**src/rtl/zmaps_pkg.sv**
```systemverilog
// Shared definitions for the Z80-to-FPRAM write mapper: file indices and
// the lane-count helper used to size word addresses.
package zmaps_pkg;

  localparam int FILE_CRAM = 0;
  localparam int FILE_SFYS = 1;
  localparam int FILE_BITS = 3;

  function automatic int zmaps_log2(input int bytes);
    if (bytes >= 4)
      return 2;
    else if (bytes >= 2)
      return 1;
    else
      return 0;
  endfunction

endpackage

```
**src/rtl/zmaps_if.sv**
```systemverilog
// Bus bundle between the Z80/DMA side (master) and the write mapper (slave),
// including the FPRAM write-port outputs and status flags.
interface zmaps_if
  import zmaps_pkg::*;
#(
  parameter int NFILES = 2,
  parameter int BYTES  = 2
);

  localparam int AW = 9 - zmaps_log2(BYTES);
  localparam int DW = 8 * BYTES;

  logic              memwr_s;
  logic [15:0]       a;
  logic [7:0]        d;
  logic [4:0]        fmaddr;
  logic [DW-1:0]     dma_data;
  logic [AW-1:0]     dma_wraddr;
  logic [NFILES-1:0] dma_we;
  logic              ovf_clr;
  logic [DW-1:0]     zmd;
  logic [AW-1:0]     zma;
  logic [NFILES-1:0] we;
  logic              busy;
  logic              ovf;
  logic              lane_err;

  modport master (
    output memwr_s, a, d, fmaddr, dma_data, dma_wraddr, dma_we, ovf_clr,
    input  zmd, zma, we, busy, ovf, lane_err
  );

  modport slave (
    input  memwr_s, a, d, fmaddr, dma_data, dma_wraddr, dma_we, ovf_clr,
    output zmd, zma, we, busy, ovf, lane_err
  );

endinterface

```
**src/rtl/zmaps_fifo.sv**
```systemverilog
// Small synchronous FIFO holding CPU words while DMA owns the write port.
// A push and a pop in the same cycle are accepted even when full.
module zmaps_fifo #(
  parameter int W     = 8,
  parameter int DEPTH = 4
) (
  input  logic                       clk,
  input  logic                       rst,
  input  logic                       push,
  input  logic [W-1:0]               din,
  input  logic                       pop,
  output logic [W-1:0]               dout,
  output logic                       full,
  output logic                       empty,
  output logic [$clog2(DEPTH):0]     count
);

  localparam int PW = $clog2(DEPTH);
  localparam logic [PW-1:0] PTR_ONE  = PW'(1);
  localparam logic [PW:0]   CNT_ONE  = (PW+1)'(1);
  localparam logic [PW:0]   CNT_FULL = (PW+1)'(DEPTH);

  logic [W-1:0]  mem [DEPTH];
  logic [PW-1:0] wr_ptr;
  logic [PW-1:0] rd_ptr;
  logic          do_push;
  logic          do_pop;

  assign full    = (count == CNT_FULL);
  assign empty   = (count == '0);
  assign do_pop  = pop & ~empty;
  assign do_push = push & (~full | do_pop);
  assign dout    = mem[rd_ptr];

  always_ff @(posedge clk) begin
    if (do_push)
      mem[wr_ptr] <= din;
  end

  always_ff @(posedge clk) begin
    if (rst) begin
      wr_ptr <= '0;
      rd_ptr <= '0;
      count  <= '0;
    end else begin
      if (do_push)
        wr_ptr <= wr_ptr + PTR_ONE;
      if (do_pop)
        rd_ptr <= rd_ptr + PTR_ONE;
      case ({do_push, do_pop})
        2'b10:   count <= count + CNT_ONE;
        2'b01:   count <= count - CNT_ONE;
        default: count <= count;
      endcase
    end
  end

endmodule

```
**src/rtl/zmaps_mf.sv**
```systemverilog
// Z80-to-FPRAM write mapper: assembles byte writes into file words and
// arbitrates against DMA. Define ZMAPS_LANE_CHECK_EN to reject incomplete words.
module zmaps_mf
  import zmaps_pkg::*;
#(
  parameter int NFILES = 2,
  parameter int BYTES  = 2,
  parameter int DEPTH  = 4
) (
  input  logic   clk,
  input  logic   rst,
  zmaps_if.slave bus
);

  localparam int LB = zmaps_log2(BYTES);
  localparam int AW = 9 - LB;
  localparam int DW = 8 * BYTES;
  localparam int LW = (LB == 0) ? 1 : LB;
  localparam logic [LW-1:0] LAST_LANE = LW'(BYTES - 1);

  typedef struct packed {
    logic [FILE_BITS-1:0] file;
    logic [AW-1:0]        addr;
    logic [DW-1:0]        data;
  } zmaps_entry_t;

  localparam int EW = $bits(zmaps_entry_t);

  logic                 hit;
  logic                 final_lane;
  logic                 push_req;
  logic                 lane_bad;
  logic [LW-1:0]        lane;
  logic [AW-1:0]        waddr;
  logic [FILE_BITS-1:0] hit_file;
  logic [DW-1:0]        word;
  logic [7:0]           shadow [BYTES];

  logic                 dma_act;
  logic                 bypass;
  logic                 drop;
  logic                 fifo_push;
  logic                 fifo_pop;
  logic                 fifo_full;
  logic                 fifo_empty;
  logic [$clog2(DEPTH):0] fifo_count;
  zmaps_entry_t         push_entry;
  zmaps_entry_t         head;

  logic [NFILES-1:0]    we_q;
  logic [AW-1:0]        zma_q;
  logic [DW-1:0]        zmd_q;
  logic                 ovf_q;

  function automatic logic [NFILES-1:0] file_onehot(input logic [FILE_BITS-1:0] f);
    logic [NFILES-1:0] r;
    for (int i = 0; i < NFILES; i++)
      r[i] = (f == FILE_BITS'(i));
    return r;
  endfunction

  generate
    if (LB == 0) begin : g_nolane
      assign lane = '0;
    end else begin : g_lane
      assign lane = bus.a[LB-1:0];
    end
  endgenerate

  assign waddr      = bus.a[8:LB];
  assign hit_file   = bus.a[11:9];
  assign hit        = bus.memwr_s & bus.fmaddr[4] & (bus.a[15:12] == bus.fmaddr[3:0])
                    & ({1'b0, hit_file} < 4'(NFILES));
  assign final_lane = hit & (lane == LAST_LANE);

  // The incoming byte always lands in the top lane; lower lanes come from shadow.
  always_comb begin
    word = '0;
    for (int i = 0; i < BYTES - 1; i++)
      word[8*i +: 8] = shadow[i];
    word[DW-1 -: 8] = bus.d;
  end

  always_ff @(posedge clk) begin
    if (rst) begin
      for (int i = 0; i < BYTES; i++)
        shadow[i] <= '0;
    end else if (hit && lane != LAST_LANE) begin
      shadow[lane] <= bus.d;
    end
  end

`ifdef ZMAPS_LANE_CHECK_EN
  localparam logic [BYTES-1:0] LOW_MASK = (BYTES'(1) << (BYTES - 1)) - BYTES'(1);

  logic [BYTES-1:0] valid;
  logic             all_low_valid;
  logic             lane_err_q;

  assign all_low_valid = ((valid & LOW_MASK) == LOW_MASK);
  assign push_req      = final_lane & all_low_valid;
  assign lane_bad      = final_lane & ~all_low_valid;

  always_ff @(posedge clk) begin
    if (rst)
      valid <= '0;
    else if (final_lane)
      valid <= '0;
    else if (hit)
      valid[lane] <= 1'b1;
  end

  always_ff @(posedge clk) begin
    if (rst)
      lane_err_q <= 1'b0;
    else if (lane_bad)
      lane_err_q <= 1'b1;
    else if (bus.ovf_clr)
      lane_err_q <= 1'b0;
  end

  assign bus.lane_err = lane_err_q;
`else
  assign push_req     = final_lane;
  assign lane_bad     = 1'b0;
  assign bus.lane_err = lane_bad;
`endif

  assign push_entry = '{file: hit_file, addr: waddr, data: word};

  // A fresh word skips the queue only when nothing older is waiting.
  assign dma_act   = |bus.dma_we;
  assign fifo_pop  = ~dma_act & ~fifo_empty;
  assign bypass    = ~dma_act & fifo_empty & push_req;
  assign fifo_push = push_req & ~bypass & (~fifo_full | fifo_pop);
  assign drop      = push_req & fifo_full & ~fifo_pop;

  zmaps_fifo #(
    .W     (EW),
    .DEPTH (DEPTH)
  ) u_fifo (
    .clk   (clk),
    .rst   (rst),
    .push  (fifo_push),
    .din   (push_entry),
    .pop   (fifo_pop),
    .dout  (head),
    .full  (fifo_full),
    .empty (fifo_empty),
    .count (fifo_count)
  );

  always_ff @(posedge clk) begin
    if (rst) begin
      we_q  <= '0;
      zma_q <= '0;
      zmd_q <= '0;
    end else if (dma_act) begin
      we_q  <= bus.dma_we;
      zma_q <= bus.dma_wraddr;
      zmd_q <= bus.dma_data;
    end else if (!fifo_empty) begin
      we_q  <= file_onehot(head.file);
      zma_q <= head.addr;
      zmd_q <= head.data;
    end else if (push_req) begin
      we_q  <= file_onehot(push_entry.file);
      zma_q <= push_entry.addr;
      zmd_q <= push_entry.data;
    end else begin
      we_q  <= '0;
    end
  end

  // Set beats clear so a drop in the same cycle as ovf_clr is never lost.
  always_ff @(posedge clk) begin
    if (rst)
      ovf_q <= 1'b0;
    else if (drop)
      ovf_q <= 1'b1;
    else if (bus.ovf_clr)
      ovf_q <= 1'b0;
  end

  assign bus.we   = we_q;
  assign bus.zma  = zma_q;
  assign bus.zmd  = zmd_q;
  assign bus.ovf  = ovf_q;
  assign bus.busy = (fifo_count != '0);

endmodule

```
**src/flat_wrapper.sv**
```systemverilog
// flat-port wrapper written by rule: the top's interface ports become plain ports
module zmaps_mf_flat import zmaps_pkg::*;
#(
  parameter int NFILES = 2,
  parameter int BYTES  = 2,
  parameter int DEPTH  = 4
)
  (clk, rst, bus_memwr_s, bus_a, bus_d, bus_fmaddr, bus_dma_data, bus_dma_wraddr, bus_dma_we, bus_ovf_clr, bus_zmd, bus_zma, bus_we, bus_busy, bus_ovf, bus_lane_err);
  zmaps_if #(.NFILES(NFILES), .BYTES(BYTES)) bus_i ();
  input  logic clk;
  input  logic rst;
  input wire logic [$bits(bus_i.memwr_s)-1:0] bus_memwr_s;
  input wire logic [$bits(bus_i.a)-1:0] bus_a;
  input wire logic [$bits(bus_i.d)-1:0] bus_d;
  input wire logic [$bits(bus_i.fmaddr)-1:0] bus_fmaddr;
  input wire logic [$bits(bus_i.dma_data)-1:0] bus_dma_data;
  input wire logic [$bits(bus_i.dma_wraddr)-1:0] bus_dma_wraddr;
  input wire logic [$bits(bus_i.dma_we)-1:0] bus_dma_we;
  input wire logic [$bits(bus_i.ovf_clr)-1:0] bus_ovf_clr;
  output wire logic [$bits(bus_i.zmd)-1:0] bus_zmd;
  output wire logic [$bits(bus_i.zma)-1:0] bus_zma;
  output wire logic [$bits(bus_i.we)-1:0] bus_we;
  output wire logic [$bits(bus_i.busy)-1:0] bus_busy;
  output wire logic [$bits(bus_i.ovf)-1:0] bus_ovf;
  output wire logic [$bits(bus_i.lane_err)-1:0] bus_lane_err;
  assign bus_i.memwr_s = bus_memwr_s;
  assign bus_i.a = bus_a;
  assign bus_i.d = bus_d;
  assign bus_i.fmaddr = bus_fmaddr;
  assign bus_i.dma_data = bus_dma_data;
  assign bus_i.dma_wraddr = bus_dma_wraddr;
  assign bus_i.dma_we = bus_dma_we;
  assign bus_i.ovf_clr = bus_ovf_clr;
  assign bus_zmd = bus_i.zmd;
  assign bus_zma = bus_i.zma;
  assign bus_we = bus_i.we;
  assign bus_busy = bus_i.busy;
  assign bus_ovf = bus_i.ovf;
  assign bus_lane_err = bus_i.lane_err;
  zmaps_mf #(.NFILES(NFILES), .BYTES(BYTES), .DEPTH(DEPTH)) u_core (.clk(clk), .rst(rst), .bus(bus_i));
endmodule
```
**config.mk**
```make
export PLATFORM = asap7
export DESIGN_NAME = zmaps_mf_flat
export DESIGN_NICKNAME = d
export VERILOG_FILES = /design/src/rtl/zmaps_pkg.sv /design/src/rtl/zmaps_if.sv /design/src/rtl/zmaps_fifo.sv /design/src/rtl/zmaps_mf.sv /design/src/flat_wrapper.sv
export SDC_FILE = /design/constraint.sdc
export NUM_CORES = 1
export LEC_CHECK = 0
export ABC_AREA = 1
export BUFFER_PORTS_ARGS = -buffer_cell BUFx2_ASAP7_75t_R
export CORE_ASPECT_RATIO = 0.75
export CORE_UTILIZATION = 35
export CORNER = BC
export CTS_BUF_LIST = BUFx16f_ASAP7_75t_R
export CTS_CLUSTER_SIZE = 28
export DETAILED_ROUTE_END_ITERATION = 8
export PLACE_DENSITY = 0.62
export SLEW_MARGIN = 20
export SYNTH_ARGS = -nofsm -noshare
export SYNTH_HDL_FRONTEND = slang
export SYNTH_HIERARCHICAL = 1
export SYNTH_MINIMUM_KEEP_SIZE = 0
export SYNTH_SLANG_ARGS = --single-unit
```
**constraint.sdc**
```tcl
# times in ps, capacitances in fF
create_clock -name clk -period 280 [get_ports clk]
set_clock_uncertainty 15 [all_clocks]
set_input_delay 42 -clock clk [delete_from_list [all_inputs] [get_ports clk]]
set_output_delay 42 -clock clk [all_outputs]
set_load 1 [all_outputs]
```
==> metrics.yaml <==
status: "finished, final reports clean"
ys_ff_latch: 152
start_util_pct: 35.4
worst_pin_slew_ps: 85.6
multi_input_area_um2: 61.1
num_vias: 7381
cts_inserted_buffers: 17
drv_cap: 0
p_leak_uw: 0.0918
clk_latency_ps: 48
r2r-end: "u_core/bus.zma[0]"
start_kind: "register"
yosysTopAreaCell: "DFFHQNx1"
yosys.area.top_type_share_pct: 39.4
tritoncts: "built"
die_x_um: 22.7
ys_top_cells_by_count: "152 x DFFHQNx1, 141 x AO21x1, 122 x NOR2x1"
synthFlopType: "DFFHQNx1"
slew_viol_final: 0
hold_start: "rst"
rows: 57
gr-total-overflow: 0
avgSynthCellArea_um2: 0.133
worstHoldEndpoint: "u_core/bus.we[0]"
crit_arrival_ps: 292
fillerInstances: 1505
io_buffers: 86
core_area_um2: 318
drive_gt1_share_pct: 42.7
max-clock-path-buffers: 2
ant_nets: 0
seq_area_frac_synth_pct: 39.4
syn_area_um2: 113
gr-usage-all-layers_pct: 7.52
synth_cell_types: 31
cts_root_buf: "BUFx16f"
ir_worst_vdd_mv: 6.96
cp_data_required_time_ps: 300
syn_nets: 904
finish.utilization_pct: 40.8
grt_pass1_wl_um: 3700
hold_path_class: "in2reg"
fmax_mhz: 3680
reg2regPathDepth: 8
cts_num_sinks: 152
wl_um: 2410
postCtsSetupRepairBufs: 0
routed_via_density: 6.89
io_pins: 88
diodes: 0
wl_per_cell_um: 2.25
worstSetupEndpointType: "register"
layout.nets: 1003
synthCells: 845
power.density_nw_per_um2: 16200
die_area_um2: 398
power.total_uw: 2110
cts_max_level: 4
dp.final_hpwl_um: 1720
area_delta_synth_final_pct: 15.2
routabilityCongestion: 0.555
path_max_fanout: 41
finalHoldViolations: 0
rsz0062_at_grt: "no"
first_iter_violations: 145
hold_path_depth: 2
drtPass1Iterations: 3
relSlewSlack_pct: 73.2
drc: 0
r2r_slack_ps: 9
fin_crit_ps: 271
fin_crit_sh_pct: 96.9
grt_start_max_net_pins: 42
clkSlewWorstSetupHoldPaths_ps: 11
setup_viol: 0
yosysMostFrequentCell: "DFFHQNx1"
grt_pass1_vias: 6647
die_y_um: 17.5
crit_type: "reg2reg"
synthTopCellsByArea: "DFFHQNx1 39%, AO21x1 11%, NOR2x1 9.5%, AO21x2 8.2%, OAI21x1 3.7%"
r2r_start: "u_core/u_fifo/count[2]"
yosys_warnings: 34
ys_async_sr_fraction_pct: 0
ff_latch_area_um2: 44.4
worst max-delay path by stage:
stage                     cells after the start              startpoint                        to
final                                         8  u_core/u_fifo/count[2]         u_core/bus.zma[0]
after global routing                          8  u_core/u_fifo/count[2]         u_core/bus.zma[0]
after CTS                                    10  u_core/u_fifo/count[2]  u_core/u_fifo/mem[2][17]
after detailed placement                     14               bus_a[10]    u_core/u_fifo/count[2]
after global placement                       13               bus_a[10]  u_core/u_fifo/mem[0][25]
after floorplan                              13  u_core/u_fifo/count[0]   u_core/u_fifo/mem[3][4]
what timing repair did:
item,4_1_cts,5_1_grt
hold endpoints to repair,35,0
hold buffers,11,0
gates resized for setup,0,1
setup endpoints to repair,0,3
critical path, stage by stage (launching register included):
cell and delay [ps]:
DFFHQNx2 41, INVx1 14, NOR2x1 26, AND2x4 23, BUFx4 35, OAI21x1 16, BUFx6f 23, AND2x2 34
NOR2x2 7
metrics by stage:
| step | hold slack [ps] | area (µm²) | setup slack, ps | setup TNS [ps] | instances |
|---|---|---|---|---|---|
| after detailed placement | 20.0 | 122 | 7.56 | 0 | 1028 |
| after global placement | 19.9 | 122 | 9.58 | 0 | 1028 |
| final | 3.06 | 130 | 8.57 | 0 | 1071 |
| after CTS | 0.728 | 130 | 16.5 | 0 | 1071 |
| after global routing | 2.08 | 130 | 1.28 | 0 | 1071 |
| after floorplan | 19.1 | 116 | -4.03 | -293 | 845 |
routing by layer:
metal	global-route usage [%]	wire length, µm	up-vias
M4	2.79	204	52
M5	1.69	57	0
M7	0	0	-
M6	0	0	0
M3	12.2	971	307
M1	-	-	2977
M2	20.5	1180	4045
logic make-up (layout without fill, tap and decap cells):
| family | after synthesis | count (layout) | synth area share (%) |
|---|---|---|---|
| compound gates | 309 | 309 | 28.0 |
| simple gates | 260 | 260 | 22.9 |
| flops | 152 | 152 | 39.4 |
| buf+inv | 116 | 228 | 8.65 |
| xor+xnor | 7 | 7 | 1.05 |
| other cells | 1 | 1 | 0.0388 |
state kept, by name (all words and copies together) (netlist names), named ones only:
name                  count
u_core/u_fifo/rd_ptr      2
u_core/u_fifo/mem       108
u_core/bus.zmd           16
u_core/u_fifo/count       3
u_core/u_fifo/wr_ptr      2
u_core/bus.we             2
u_core/bus.zma            8
u_core/bus.ovf            1
u_core/shadow             8
layout make-up:
cell class,instances,area share [%]
multi-input combinational,576,47.1
tie,1,0.0337
clock buffer,18,4.45
sequential,152,34.2
timing repair buffer,139,8.92
tap,114,2.56
inverter,57,2.00
clock inverter,14,0.775
where the power goes:
part           switching [µW]  total (µW)  internal (µW)
registers                16.2         876            859
logic                     115         238            123
clock network             387         995            607
placed cells by master (no fill, tap or decap), drive strengths merged:
| cell type | netlist | routed |
|---|---|---|
| AO21 | 232 | 232 |
| OR3 | 1 | 1 |
| OR2 | 1 | 1 |
| BUF | 59 | 157 |
| TIELO | 1 | 1 |
| INV | 57 | 71 |
| AND3 | 8 | 8 |
| AOI21 | 20 | 20 |
| OR4 | 2 | 2 |
| AND2 | 55 | 55 |
| OAI21 | 36 | 36 |
| NOR3 | 1 | 1 |
| NAND3 | 12 | 12 |
| NAND2 | 32 | 32 |
| XOR2 | 7 | 7 |
| AOI221 | 12 | 12 |
| NOR2 | 148 | 148 |
| DFFHQN | 152 | 152 |
| OA21 | 9 | 9 |
Power figures use the tool's default switching activity.
